--- src/rtl/alu_issue_ctrl.sv ---
`default_nettype none
// +----------------------------------------------------------------------------+
// | alu_issue_ctrl : decodes RV32I ALU fields, issues operands to the ALU and  |
// | returns the captured result over a valid/ready port.                       |
// | Optional feature macro: ALU_ISSUE_ILLEGAL_EN (flags unsupported ops).      |
// | Revision: 1.0                                                              |
// +----------------------------------------------------------------------------+
module alu_issue_ctrl #(
  parameter int XLEN   = 32,
  parameter int CTRL_W = 4
) (
  input  logic              clk,
  input  logic              rst_n,
  input  logic              req_valid,
  output logic              req_ready,
  input  logic              req_is_imm,
  input  logic [2:0]        req_funct3,
  input  logic              req_funct7b5,
  input  logic [XLEN-1:0]   req_rs1,
  input  logic [XLEN-1:0]   req_rs2,
  input  logic [XLEN-1:0]   req_imm,
  output logic [XLEN-1:0]   alu_a,
  output logic [XLEN-1:0]   alu_b,
  output logic [CTRL_W-1:0] alu_control,
  input  logic [XLEN-1:0]   alu_out,
  input  logic              alu_zero,
  output logic              rsp_valid,
  input  logic              rsp_ready,
  output logic [XLEN-1:0]   rsp_result,
  output logic              rsp_zero
`ifdef ALU_ISSUE_ILLEGAL_EN
  ,
  output logic              rsp_illegal
`endif
);

  localparam logic [CTRL_W-1:0] C_AND = CTRL_W'(4'b1110);
  localparam logic [CTRL_W-1:0] C_OR  = CTRL_W'(4'b0001);
  localparam logic [CTRL_W-1:0] C_ADD = CTRL_W'(4'b0010);
  localparam logic [CTRL_W-1:0] C_XOR = CTRL_W'(4'b0011);
  localparam logic [CTRL_W-1:0] C_SLL = CTRL_W'(4'b0100);
  localparam logic [CTRL_W-1:0] C_SRL = CTRL_W'(4'b0101);
  localparam logic [CTRL_W-1:0] C_SUB = CTRL_W'(4'b0110);
  localparam logic [CTRL_W-1:0] C_SLT = CTRL_W'(4'b0111);

  typedef enum logic [1:0] {
    S_IDLE = 2'd0,
    S_EXEC = 2'd1,
    S_RESP = 2'd2
  } state_t;

  state_t              r_state;
  state_t              w_next;
  logic                w_accept;
  logic                w_capture;
  logic                w_release;
  logic [CTRL_W-1:0]   w_ctrl;
  logic [XLEN-1:0]     w_b_sel;

  logic [XLEN-1:0]     r_alu_a;
  logic [XLEN-1:0]     r_alu_b;
  logic [CTRL_W-1:0]   r_alu_ctrl;
  logic                r_rsp_valid;
  logic [XLEN-1:0]     r_rsp_result;
  logic                r_rsp_zero;

  // Unsupported encodings (SLTU, SRA/SRAI) fall back to ADD.
  always_comb begin
    w_ctrl = C_ADD;
    case (req_funct3)
      3'b000:  w_ctrl = (!req_is_imm && req_funct7b5) ? C_SUB : C_ADD;
      3'b001:  w_ctrl = C_SLL;
      3'b010:  w_ctrl = C_SLT;
      3'b100:  w_ctrl = C_XOR;
      3'b101:  w_ctrl = req_funct7b5 ? C_ADD : C_SRL;
      3'b110:  w_ctrl = C_OR;
      3'b111:  w_ctrl = C_AND;
      default: w_ctrl = C_ADD;
    endcase
  end

  assign w_b_sel = req_is_imm ? req_imm : req_rs2;

  always_ff @(posedge clk or negedge rst_n) begin
    if (!rst_n) begin
      r_state <= S_IDLE;
    end else begin
      r_state <= w_next;
    end
  end

  always_comb begin
    w_next    = r_state;
    req_ready = 1'b0;
    w_accept  = 1'b0;
    w_capture = 1'b0;
    w_release = 1'b0;
    case (r_state)
      S_IDLE: begin
        req_ready = 1'b1;
        if (req_valid) begin
          w_accept = 1'b1;
          w_next   = S_EXEC;
        end
      end
      S_EXEC: begin
        w_capture = 1'b1;
        w_next    = S_RESP;
      end
      S_RESP: begin
        if (rsp_ready) begin
          w_release = 1'b1;
          w_next    = S_IDLE;
        end
      end
      default: w_next = S_IDLE;
    endcase
  end

  always_ff @(posedge clk or negedge rst_n) begin
    if (!rst_n) begin
      r_alu_a    <= '0;
      r_alu_b    <= '0;
      r_alu_ctrl <= '0;
    end else if (w_accept) begin
      r_alu_a    <= req_rs1;
      r_alu_b    <= w_b_sel;
      r_alu_ctrl <= w_ctrl;
    end
  end

`ifdef ALU_ISSUE_ILLEGAL_EN
  logic w_unsup;
  logic r_op_unsup;
  logic r_rsp_illegal;

  assign w_unsup = (req_funct3 == 3'b011) || ((req_funct3 == 3'b101) && req_funct7b5);

  always_ff @(posedge clk or negedge rst_n) begin
    if (!rst_n) begin
      r_op_unsup <= 1'b0;
    end else if (w_accept) begin
      r_op_unsup <= w_unsup;
    end
  end

  // Flagged ops still run through the ALU, but the response is zeroed.
  always_ff @(posedge clk or negedge rst_n) begin
    if (!rst_n) begin
      r_rsp_result  <= '0;
      r_rsp_zero    <= 1'b0;
      r_rsp_illegal <= 1'b0;
    end else if (w_capture) begin
      r_rsp_result  <= r_op_unsup ? '0 : alu_out;
      r_rsp_zero    <= r_op_unsup ? 1'b0 : alu_zero;
      r_rsp_illegal <= r_op_unsup;
    end
  end

  assign rsp_illegal = r_rsp_illegal;
`else
  always_ff @(posedge clk or negedge rst_n) begin
    if (!rst_n) begin
      r_rsp_result <= '0;
      r_rsp_zero   <= 1'b0;
    end else if (w_capture) begin
      r_rsp_result <= alu_out;
      r_rsp_zero   <= alu_zero;
    end
  end
`endif

  always_ff @(posedge clk or negedge rst_n) begin
    if (!rst_n) begin
      r_rsp_valid <= 1'b0;
    end else if (w_capture) begin
      r_rsp_valid <= 1'b1;
    end else if (w_release) begin
      r_rsp_valid <= 1'b0;
    end
  end

  assign alu_a       = r_alu_a;
  assign alu_b       = r_alu_b;
  assign alu_control = r_alu_ctrl;
  assign rsp_valid   = r_rsp_valid;
  assign rsp_result  = r_rsp_result;
  assign rsp_zero    = r_rsp_zero;

endmodule
`default_nettype wire

--- config.mk ---
export PLATFORM = asap7
export DESIGN_NAME = alu_issue_ctrl
export DESIGN_NICKNAME = d
export VERILOG_FILES = /design/src/rtl/alu_issue_ctrl.sv
export SDC_FILE = /design/constraint.sdc
export NUM_CORES = 1
export LEC_CHECK = 0
export BUFFER_PORTS_ARGS = -buffer_cell BUFx2_ASAP7_75t_R
export CAP_MARGIN = 20
export CORE_MARGIN = 2.5
export CORE_UTILIZATION = 40
export CORNER = TC
export DETAILED_ROUTE_END_ITERATION = 10
export PLACE_DENSITY = 0.69
export SETUP_SLACK_MARGIN = 20.0
export SYNTH_ARGS = -nofsm -noshare
export SYNTH_HDL_FRONTEND = slang
export SYNTH_SLANG_ARGS = --single-unit
--- constraint.sdc ---
# times in ps, capacitances in fF
create_clock -name clk -period 300 [get_ports clk]
set_input_delay 60 -clock clk [delete_from_list [all_inputs] [get_ports clk]]
set_output_delay 60 -clock clk [all_outputs]
set_load 10 [all_outputs]
Yosys cells after proc, flatten, opt, wreduce, memory -nomap -nowiden:

Index checks and enable logic that the tools add are counted.

* register bits after elaboration: 104
* latch bits: 0
* bits in writable memories: 0
* memory bits (read-only): 0
* bits of input ports: 138
* output and inout port bits: 103
* word-level logic and storage cells: 38
* memories: 0

* add/sub/neg operators: 0
* $mul: 0
* divide/modulo/power cells: 0
* magnitude comparators: 0
* equality and inequality tests: 10
* shift-type cells: 0
* multiplexer cells: 15
* bitwise gates (word level): 0
* reductions and logical operators: 6

Operators with widths (number)
* 2-to-1 mux 32 bit: 1
* case mux 4 bit (7 select lines): 1
* equality test 3 bit, second input constant: 4
* 2-to-1 mux 1 bit: 8
* 2-to-1 mux 3 bit: 2
* case mux 2 bit (3 select lines): 1
* 2-to-1 mux 2 bit: 2
* != test 2 bit, second input constant: 2
* equality test 3 x 1 -> 1 bit, second input constant: 1
* equality test 3 x 2 -> 1 bit, second input constant: 1
* zero test 3 bit: 1
* equality test 2 x 1 -> 1 bit, second input constant: 1
* equality test 2 bit, second input constant: 1
* zero test 2 bit: 1
* AND reduction 2 bit: 1
* nonzero test 2 bit: 1
* logical AND 1 bit: 1
* zero test 1 bit: 1

Longest topological paths before layout:

Gate-level depths: netlist of run 1.

* depth after elaboration: 4
* mapped depth: 6
* gate-level depth less buffers: 5

Worst setup path after synthesis of run 1:

OpenSTA, ideal clock, no wires.

* kind: reg2reg
* start: register r_state[0]
* end: register r_alu_b[10], in the netlist alu_b[10]
* library setup time: 25.8 ps
* arrival time: 223.6 ps
* required time: 274.2 ps
* setup slack: 50.6 ps
* cell stages (with the launch flop): 7
* clock period less this slack: 249.4 ps
* path through: DFFASRHQNx1 > AND2x4 > NAND2x2 > INVx3 > BUFx2 > OA211x2 > AOI21x1

* longest elaborated chain between the ends: 2

RTL lines
* start: declaration: line 52 `state_t r_state;`
* start signal: assignment: line 88 `r_state <= w_next;`
* zero test 2 bit: line 98 `case (r_state)`
* 2-to-1 mux 1 bit: line 98
* end signal: assignment: line 127 `r_alu_b <= w_b_sel;`
* end: declaration: line 61 `logic [XLEN-1:0] r_alu_b;`

No other way between the ends.
A chain may end at the register's enable or synchronous reset.

Worst setup path after layout of run 1:

* start: register r_state[1]
* end: output port req_ready

* longest elaborated chain between the ends: 2

RTL lines
* zero test 2 bit: line 98
* 2-to-1 mux 1 bit: line 98
* end: declaration: line 15 `output logic req_ready,`

No other way between the ends.

==> results of run 1 <==
where the power goes:
| part | leakage [uW] | switching, uW | internal, uW |
|---|---|---|---|
| Combinational | 0.0432 | 1130 | 452 |
| Sequential | 0.0182 | 121 | 697 |
| Clock | 0.00165 | 136 | 68.3 |
| Total | 0.0631 | 1390 | 1220 |
per-stage QoR:
step	setup slack [ps]	hold WS, ps	utilization
3_5_place_dp	46.05	56.88	0.5547
4_1_cts	24.70	5.424	0.5632
3_3_place_gp	46.59	56.85	0.5547
2_1_floorplan	50.57	38.84	-
6_report	29.18	2.251	0.5632
5_1_grt	20.52	0.9575	0.5632
worst register-to-register path: stages, from the launching register on:
cell                     delay (ps)
DFFASRHQNx1_ASAP7_75t_R          76
AND2x4_ASAP7_75t_R               31
NAND2x2_ASAP7_75t_R              14
BUFx6f_ASAP7_75t_R               48
AO21x1_ASAP7_75t_R               72
registers in the layout, indices dropped and copies added (netlist names):
name         count
alu_a           32
alu_b           32
alu_control      4
r_state          2
rsp_result      32
rsp_valid        1
rsp_zero         1
layer usage:
layer	vias up	GRT usage	routed length (um)
M3	442	0.1097	744
M4	124	0.06966	410
M2	2856	0.1348	661
M7	-	0	0
M1	2158	-	-
M5	0	0.04568	197
M6	0	0	0
final cells by class:
cell class / instances / share of cell area
Timing Repair Buffer: 253 / 0.1945
Tap cell: 96 / 0.02876
Tie cell: 104 / 0.04673
Multi-Input combinational cell: 248 / 0.2464
Sequential cell: 104 / 0.4050
Clock buffer: 11 / 0.01093
Inverter: 141 / 0.06365
Clock inverter: 5 / 0.004044
placed cells by master, fill, tap and decap left out, drive strengths merged:
cell type and instances:
OR3 2, INV 146, AND3 1, NOR2 34, AOI22 1, AND2 35, AO221 1, OA211 35
AND4 1, BUF 264, OAI21 2, AOI21 33, DFFASRHQN 104, NAND2 33, AO21 70, TIEHI 104
cell families (layout without fill, tap and decap cells):
group	Yosys count	after routing	synth area share
compound gates	142	142	0.2032
buf+inv	169	410	0.1158
flops	104	104	0.5494
other cells	1	104	0.0006095
simple gates	106	106	0.1310
how the worst min path moves through the flow:
stage	start	end	slack (ps)	depth (start not counted)
final	rst_n	rsp_result[0]	2	1
after global routing	rst_n	rsp_result[0]	1	1
after CTS	alu_out[23]	rsp_result[23]	5	2
after detailed placement	alu_control[1]	alu_control[1]	57	1
after global placement	alu_control[1]	alu_control[1]	57	1
after floorplan	rst_n	alu_a[0]	39	0
==> results.txt, run 1 <==
The flow ran to the end, and the final reports show no timing, DRC or antenna violations. Number of stages on the worst setup path: 2. The part of the cycle the worst path needs was 0.9027; the final setup violation count was 0. By area the synthesized netlist is led by DFFASRHQNx1_ASAP7_75t_R 55%, AO21x1_ASAP7_75t_R 8.5%, INVx1_ASAP7_75t_R 8.5%.

Along the worst path, the maximum fanout reaches 4. The worst-case IR drop observed on VDD is 6.048 mV. After detailed placement, the total cell area comes to 95.89 um2. Among all flip-flop cells after synthesis, the most frequent one is DFFASRHQNx1_ASAP7_75t_R. Clock transition at the register clock pins on the worst setup and hold paths after CTS: 29 ps. After synthesis the cells add up to 71.76 um2. The highest clock rate is 3.693 GHz.

DFFASRHQNx1_ASAP7_75t_R takes more of the synthesized area than any other cell. The most critical setup path has its startpoint at r_state[1]. The clock passes through at most 2 buffers.

For the setup clock skew after layout, the log shows 4.171 ps. The average cell area after synthesis is 0.1375 um2, and the number of design-rule violations left by the first detailed-router iteration is 144. The number of pins exceeding their max-slew limit in the final report is 0. The tree is rooted in a BUFx4_ASAP7_75t_R. The worst slew margin relative to its limit is 0.4730. The logs give 104 for the clock sink total and 48 for the count of standard-cell rows. In this run the power density over the cells is 26,800 nW/um2. The logs give 1650 um for the detailed placement HPWL and 0 for the quantity of gates resized following cts. Synthesis produced 522 cells. The sequential standard cell area is 39.42 um2. The most critical setup path has its endpoint at req_ready.

The via count is 5,580. After floorplanning, the core was sized to cover 172.9 um2. The largest individual stage delay along the critical path comes from the cell DFFASRHQNx1_ASAP7_75t_R. The endpoint identified for the worst register-to-register timing path is alu_a[15]. The floorplan step set the die height to 18.39 um.

For the number of fill cells, the log shows 993. The fraction of layout cells with a size suffix above 1 works out to 0.3938. After synthesis, the most frequently instantiated cells are 140 x INVx1_ASAP7_75t_R, 104 x DFFASRHQNx1_ASAP7_75t_R, 70 x AO21x1_ASAP7_75t_R. The share of flip-flops with an asynchronous set or reset was 1.000; the buffer count from post-CTS setup fixing was 0.

The buffering stage count on the worst path with inverters included came out at 1. The logs give 0 for the number of buffers inserted for hold repair after clock tree synthesis and 3014 um for the wire length of the first global-routing pass. Top-level port count: 241. For the pin with the worst max-slew slack, the measured transition is 168.6 ps. The number of clock buffers added by TritonCTS is 9. The pre-antenna-repair detailed-routing pass consisted of 4 iterations.

Counting cells, the worst reg-to-reg path comes to 4. On the critical path the largest part of the delay comes from flip-flops. The number of synthesized register bits is 104, and the final antenna-violating net count is 0. The tools report the overall global routing resource usage as 0.07121. Data on the critical path is required at its endpoint by 240 ps. The number of hold-slack violations in the final timing report is 0. The total overflow left after global routing is 0. The critical path is of the reg -> out type. Area taken by multi-input logic gates: 23.98 um2. TritonCTS built the clock tree.

The count of buffers inserted at the top-level ports is 240, and the layout overhead on the synthesized area is 35.66%. Starting utilization of the core area: 0.4152. The run gives 1 as the Yosys warning count. After detailed routing, the number of vias per cell comes to 5.800.

Sequential element share of the synthesized area: 0.5494. The run gives 338.3 um2 as the total die area. For the placer congestion estimate, the log shows 0.5437. The total power is 2609 uW, and the maximum number of pins on one net before global-route repair is 68. The element type at the critical path start is a register. The setup check on the worst reg-to-reg path leaves a slack of 43 ps. Path type of the worst min-delay path: in -> async.

For this design the static power due to leakage is 0.06305 uW. Counting I/O delays and the setup requirement, the final critical path takes 270.8 ps. The floorplan step set the die width to 18.39 um. The tools report the post-route non-filler standard cell count as 962. The most numerous cell in the Yosys netlist was INVx1_ASAP7_75t_R. The DRC violation count after routing is 0, and the number of levels in the clock H-tree is 3. The number of global-route vias before repair is 5,194. Top-area cell type share of the netlist area: 0.5494. Startpoint of the worst-slack reg-to-reg timing path: r_state[1]. The net count of the finished layout is 999.

The routed design has 2014 um of wire. The repair_antennas step left the layout with diodes totalling 0. Clock latency on the worst-skew pair, taken at its later pin, is 65 ps. Traced cell by cell, the critical path runs through AND2x4 -> BUFx2. For this run, the slowest stage of the critical path takes 76 ps.

The tools report the number of maximum-capacitance violations as 0. The routed wirelength normalized by instance count is 2.094 um. After synthesis, the netlist uses 20 different library cells.

Setup repair after global routing left no endpoint under its margin. Summed over all failing endpoints, the final setup total negative slack is 0 ps. The nature of the critical path endpoint is an output pin. For the worst setup path, the data arrival time is 211 ps. The tools report the post-route cell area as 97.35 um2. Including well taps, the total number of placed cells is 946.
No activity file was read; power rests on OpenSTA's default activity.
==> inputs of run 2 (changes only) <==
Settings changed: SETUP_SLACK_MARGIN 20.0 to 50.0.
==> results.txt, run 2 (synthesis results as in run 1) <==
TritonCTS built the clock tree. The pre-CTS setup slack is 46.05 ps (unchanged). For the starting utilization of the core area, the log shows 0.4152 (unchanged).

The net count of the finished layout is 1,031 (was 999), and the highest ir drop seen on vdd is 6.405 mV (was 6.048 mV). Count of standard-cell rows: 48 (unchanged). The number of levels in the clock H-tree is 3 (unchanged), and the M3 wire length is 772 um (was 744 um). The overall global routing resource usage was 0.07131 (was 0.07121). The uppermost signal routing layer after detailed routing was M5 (unchanged). The clock transition at the register clock pins on the worst setup and hold paths after CTS works out to 30 ps (was 29 ps). Cell with the biggest individual delay on the critical path: DFFASRHQNx1_ASAP7_75t_R (unchanged). The tools report the nature of the critical path endpoint as an output pin (unchanged).

For the total die area, the log shows 338.3 um2 (unchanged). The clock sink total came out at 104 (unchanged). The critical path arrival came out at 187 ps (was 211 ps). Element type at the critical path start: a register (unchanged).

The total power divided by cell area works out to 27,430 nW/um2 (was 26,800 nW/um2). The run gives 4 (unchanged) as the length of the first detailed-routing pass in iterations. The run finished with clean final reports. The number of design-rule violations left by the first detailed-router iteration is 175 (was 144), and the final setup violation count is 0 (unchanged). The routed length on M2 was 678 um (was 661 um). The tools report the detailed placement HPWL as 1650 um (unchanged).

The routed wirelength normalized by instance count is 2.069 um (was 2.094 um), and the top-level port count is 241 (unchanged). Number of pins exceeding their max-slew limit in the final report: 0 (unchanged). The y dimension of the die is 18.39 um (unchanged), and the number of fill cells is 968 (was 993).

The number of global-route vias before repair is 5,200 (was 5,194), and the per-cell via count in the routed design is 5.791 (was 5.800). The run gives 0 ps (unchanged) as the post-route setup TNS. Setup clock skew after layout: 4.530 ps (was 4.171 ps). Most frequent cells in the layout: 147 x BUFx2_ASAP7_75t_R, 140 x INVx1_ASAP7_75t_R, 126 x BUFx3_ASAP7_75t_R (was 241 x BUFx2_ASAP7_75t_R, 140 x INVx1_ASAP7_75t_R, 104 x DFFASRHQNx1_ASAP7_75t_R, 104 x TIEHIx1_ASAP7_75t_R, 70 x AO21x1_ASAP7_75t_R). The tools report the number of clock buffers inserted by TritonCTS as 9 (unchanged). The leading cell type in the layout, fill and taps excluded was BUFx2_ASAP7_75t_R (unchanged).

The part of the cycle the worst path needs was 0.8238 (was 0.9027); the post-route core utilization was 0.5907 (was 0.5632). The run gives 68 (unchanged) as the maximum number of pins on one net before global-route repair. The run gives 3022 um (was 3014 um) as the wire length of the first global-routing pass. Setup repair after global routing could not meet its margin everywhere. Count of buffers inserted at the top-level ports: 240 (unchanged). Top cell family by delay on the critical path: flip-flops (unchanged). The fraction of layout cells with a size suffix above 1 came out at 0.4154 (was 0.3938). The tools report the master cell of the clock root buffer as BUFx4_ASAP7_75t_R (unchanged). The worst slew margin relative to its limit was 0.4675 (was 0.4730). The highest clock rate is 4.046 GHz (was 3.693 GHz), and the number of hold-slack violations in the final timing report is 0 (unchanged).

For the area of the placeable core, the log shows 172.9 um2 (unchanged). The worst slack on hold paths was 1.997 ps (was 2.251 ps); the die width was 18.39 um (unchanged). The number of maximum-capacitance violations was 0 (unchanged); the final worst slack was 52.85 ps (was 29.18 ps). Total overflow reported by the global router: 0 (unchanged). The area taken by multi-input logic gates was 23.98 um2 (unchanged); the buffering stage count on the worst path with inverters included was 1 (unchanged). The tools report the final antenna-violating net count as 0 (unchanged). Classification of the worst setup path: reg -> out (unchanged). The total power was 2801 uW (was 2609 uW). The maximum fanout count along the critical path is 2 (was 4), and the leakage power of the design is 0.07098 uW (was 0.06305 uW).

The logs give 66 ps (was 65 ps) for the later-pin clock latency in the skew report and 0.5437 (unchanged) for the placer congestion estimate. The worst stage delay on the critical path is 68 ps (was 76 ps), and the detailed-route wire length is 2057 um (was 2014 um). The clock period minus final worst setup slack is 247.1 ps (was 270.8 ps), and the number of buffers inserted for hold repair after clock tree synthesis is 0 (unchanged). The run gives 402 um (was 410 um) as the wire length on M4. Sequential standard cell area: 39.42 um2 (unchanged).

The via count was 5,756 (was 5,580). The path type of the worst min-delay path is in -> async (unchanged). The tools report the antenna cell count as 0 (unchanged). The logs give 240 ps (about the same) for the required time at the worst-slack endpoint and 0 (unchanged) for the DRC violation count after routing.

Cell Chain, Critical Path: AND2x4 -> BUFx6f (was AND2x4 -> BUFx2). The layout overhead on the synthesized area was 42.28% (was 35.66%); the slew at the pin closest to its max-slew limit was 170.4 ps (was 168.6 ps). For the maximum clock path buffer count, the log shows 2 (unchanged).
run 2: repair_timing:
action / in CTS / in global routing
pin swaps: 0 / 2
setup buffers: 2 / 30
resized for setup: 50 / 63
setup endpoints to repair: 66 / 111
run 2: worst paths after layout:
kind	start	endpoint	slack, ps	cells past startpoint
setup / recovery	r_state[0]	req_ready	53	2
hold / removal	rst_n	rsp_result[14]	2	1
setup reg to reg	r_state[0]	alu_a[15]	59	4
hold reg to reg	alu_b[30]	alu_b[30]	56	1
max in group asynchronous	rst_n	rsp_result[8]	206	2
min in group clk	alu_out[23]	rsp_result[23]	8	2
run 2: layer usage:
layer,GRT usage,up-vias
M5,0.04674,0
M4,0.06897,127
M6,0,0
M7,0,-
M2,0.1356,2968
M1,-,2222
M3,0.1092,439
run 2: power breakdown:
group	internal (uW)	switching, uW	total, uW	leakage, uW
Clock	68.3	136	204	0.00165
Sequential	697	108	805	0.0182
Combinational	615	1180	1790	0.0511
Total	1380	1420	2800	0.0710
run 2: stage by stage:
stage	instances	instance area (um2)
global route	994	102.1
global placement	946	95.89
finish	994	102.1
detailed placement	946	95.89
floorplan	625	76.27
CTS	964	98.25
run 2: layout make-up:
cell class | instances | area share
Tie cell | 104 | 0.04455
Tap cell | 96 | 0.02742
Sequential cell | 104 | 0.3861
Timing Repair Buffer | 285 | 0.2320
Clock inverter | 5 | 0.003855
Multi-Input combinational cell | 248 | 0.2349
Clock buffer | 11 | 0.01042
Inverter | 141 | 0.06069
==> inputs of run 3 (changes only) <==
Settings changed: PLACE_DENSITY 0.69 to 0.72.
Clock period 300 ps to 200 ps, I/O delays scaled along.
==> results.txt, run 3 (synthesis results as in run 1) <==
The wire length of the first global-routing pass was 3730 um (was 3022 um). For the placer congestion estimate, the log shows 0.5478 (was 0.5437). The number of global-route vias before repair was 6,319 (was 5,200); the die width was 18.39 um (unchanged).

Master cell of the clock root buffer: BUFx4_ASAP7_75t_R (unchanged). Required time at the worst-slack endpoint: 248 ps (was 240 ps). The total power divided by cell area was 41,880 nW/um2 (was 27,430 nW/um2). The flow ran to the end, but the final reports show violations.

TritonCTS built the clock tree. The maximum clock path buffer count was 2 (unchanged). The count of standard-cell rows is 48 (unchanged). The number of levels in the clock H-tree is 3 (unchanged).

For the final antenna-violating net count, the log shows 0 (unchanged). The classification of the worst setup path was reg -> reg (was reg -> out). The per-cell via count in the routed design came out at 5.851 (was 5.791).

Nature of the critical path endpoint: a register (was an output pin). For this run, the top clock speed supported by timing is 4.393 GHz. The final worst slack was -27.66 ps (was 52.85 ps).

The routed wirelength normalized by instance count is 2.268 um (was 2.069 um), and the starting utilization of the core area is 0.4152 (unchanged). The length of the first detailed-routing pass in iterations was 4 (unchanged); the setup clock skew after layout was 3.682 ps (was 4.530 ps). The run gives 276 ps (was 187 ps) as the critical path arrival.

Setup repair after global routing could not meet its margin everywhere. The area taken by multi-input logic gates came out at 27.77 um2 (was 23.98 um2). The post-route core utilization is 0.7682 (was 0.5907), and the final setup violation count is 203 (was 0). The fraction of layout cells with a size suffix above 1 came out at 0.6212 (was 0.4154).

The logs give 1,197 (was 1,031) for the net count of the finished layout and -16.36 ps (was 46.05 ps) for the pre-CTS setup slack. The leakage power of the design came out at 0.1197 uW (was 0.07098 uW). The path type of the worst min-delay path was in -> reg (was in -> async).

The clock transition at the register clock pins on the worst setup and hold paths after CTS was 33 ps (was 30 ps). The register-to-register setup slack is -28 ps (was 59 ps), and the layout overhead on the synthesized area is 85.05% (was 42.28%). Count of buffers inserted at the top-level ports: 240 (unchanged). The run gives 66 ps (about the same) as the later-pin clock latency in the skew report. The tools report the total die area as 338.3 um2 (unchanged).

The tools report the element type at the critical path start as a register (unchanged). The via count is 6,787 (was 5,756). The number of cells traversed by the worst register-to-register path is 6 (was 4). Most frequent cells in the layout: 194 x BUFx2_ASAP7_75t_R, 127 x BUFx6f_ASAP7_75t_R, 104 x DFFASRHQNx1_ASAP7_75t_R, 104 x TIEHIx1_ASAP7_75t_R, 102 x BUFx3_ASAP7_75t_R (was 147 x BUFx2_ASAP7_75t_R, 140 x INVx1_ASAP7_75t_R, 126 x BUFx3_ASAP7_75t_R). The final reports fail on setup timing. For the top-level port count, the log shows 241 (unchanged).

Number of clock buffers inserted by TritonCTS: 9 (unchanged). The maximum fanout count along the critical path was 7 (was 2); the number of maximum-capacitance violations was 0 (unchanged). The area of the placeable core was 172.9 um2 (unchanged); the highest ir drop seen on vdd was 10.90 mV (was 6.405 mV). The leading cell type in the layout, fill and taps excluded is BUFx2_ASAP7_75t_R (unchanged). Number of cells on the worst hold path: 4.

The worst slew margin relative to its limit is 0.4927 (was 0.4675), and the detailed placement HPWL is 1693 um (was 1650 um). The total power was 5561 uW (was 2801 uW); the number of pins exceeding their max-slew limit in the final report was 0 (unchanged). The slew at the pin closest to its max-slew limit works out to 162.3 ps (was 170.4 ps).

The part of the cycle the worst path needs was 1.138. The run gives 0 (unchanged) as the antenna cell count. The number of hold-slack violations in the final timing report is 0 (unchanged), and the clock sink total is 104 (unchanged). The y dimension of the die is 18.39 um (unchanged), and the number of fill cells is 737 (was 968). The logs give 125 (was 175) for the number of design-rule violations left by the first detailed-router iteration and 39.42 um2 (unchanged) for the sequential standard cell area. The post-placement cell count was 958 (was 946).

For the overall global routing resource usage, the log shows 0.08889 (was 0.07131). The worst path in the final design needs a cycle of 227.7 ps, including I/O delays and setup. The total overflow reported by the global router is 0 (unchanged), and the post-route non-filler standard cell count is 1,160 (was 994). The maximum number of pins on one net before global-route repair is 70 (was 68). The logs give 2631 um (was 2057 um) for the detailed-route wire length and 0 (unchanged) for the DRC violation count after routing.
-- run 3: changes by cell type in the layout (fill, tap and decap cells not counted), sizes merged --
cell	previous run	this run
AND2	35	36
BUF	296	461
-- run 3: worst paths after layout --
check,endpoint,start
max,alu_b[7],r_state[1]
min reg2reg,alu_b[2],alu_b[2]
max reg2reg,alu_b[7],r_state[1]
min in group asynchronous,rsp_result[22],rst_n
min,alu_b[3],req_rs2[3]
max in group asynchronous,alu_b[31],rst_n
-- run 3: power by group --
| part | leakage (uW) | internal [uW] | total [uW] | switching (uW) |
|---|---|---|---|---|
| registers | 0.0182 | 1050 | 1260 | 219 |
| clock network | 0.00223 | 137 | 348 | 211 |
| logic | 0.0992 | 1830 | 3950 | 2120 |
-- run 3: layout make-up --
cell class,count,share of cell area
clock buffer,11,0.009991
clock inverter,5,0.003404
inverter,141,0.05709
multi-input combinational,249,0.2092
sequential,104,0.2969
tap,96,0.02108
tie,104,0.03426
timing repair buffer,450,0.3681
-- run 3: critical path, cell delays in order, from the launching register on --
cell and delay (ps):
DFFASRHQNx1_ASAP7_75t_R 68, AND2x4_ASAP7_75t_R 30, NAND2x2_ASAP7_75t_R 16, INVx4_ASAP7_75t_R 19, BUFx6f_ASAP7_75t_R 24, OA211x2_ASAP7_75t_R 37
AOI21x1_ASAP7_75t_R 13
-- run 3: per-stage QoR --
stage	area, um2	hold WS [ps]	TNS (ps)
floorplan	78.66	18.84	-2784
global placement	99.61	34.56	-1154
detailed placement	99.61	34.78	-1254
CTS	127.6	1.169	-3496
global route	132.8	0.4495	-4893
finish	132.8	4.755	-3392
-- run 3: per-layer routing --
layer,wire length (um),GRT usage,part of all wire,vias up
M5,192,0.04533,0.073,2
M1,-,-,-,2555
M7,0,0,0,-
M4,475,0.07034,0.18,128
M3,1139,0.1598,0.43,536
M6,0,0,0,0
M2,824,0.1663,0.31,3566
-- run 3: repair_timing --
item,in CTS,in global routing
gates cloned,19,1
setup buffers,80,28
pin swaps,14,5
hold endpoints to repair,39,21
resized for setup,436,33
hold buffers,37,21
endpoints found under the setup margin,207,207
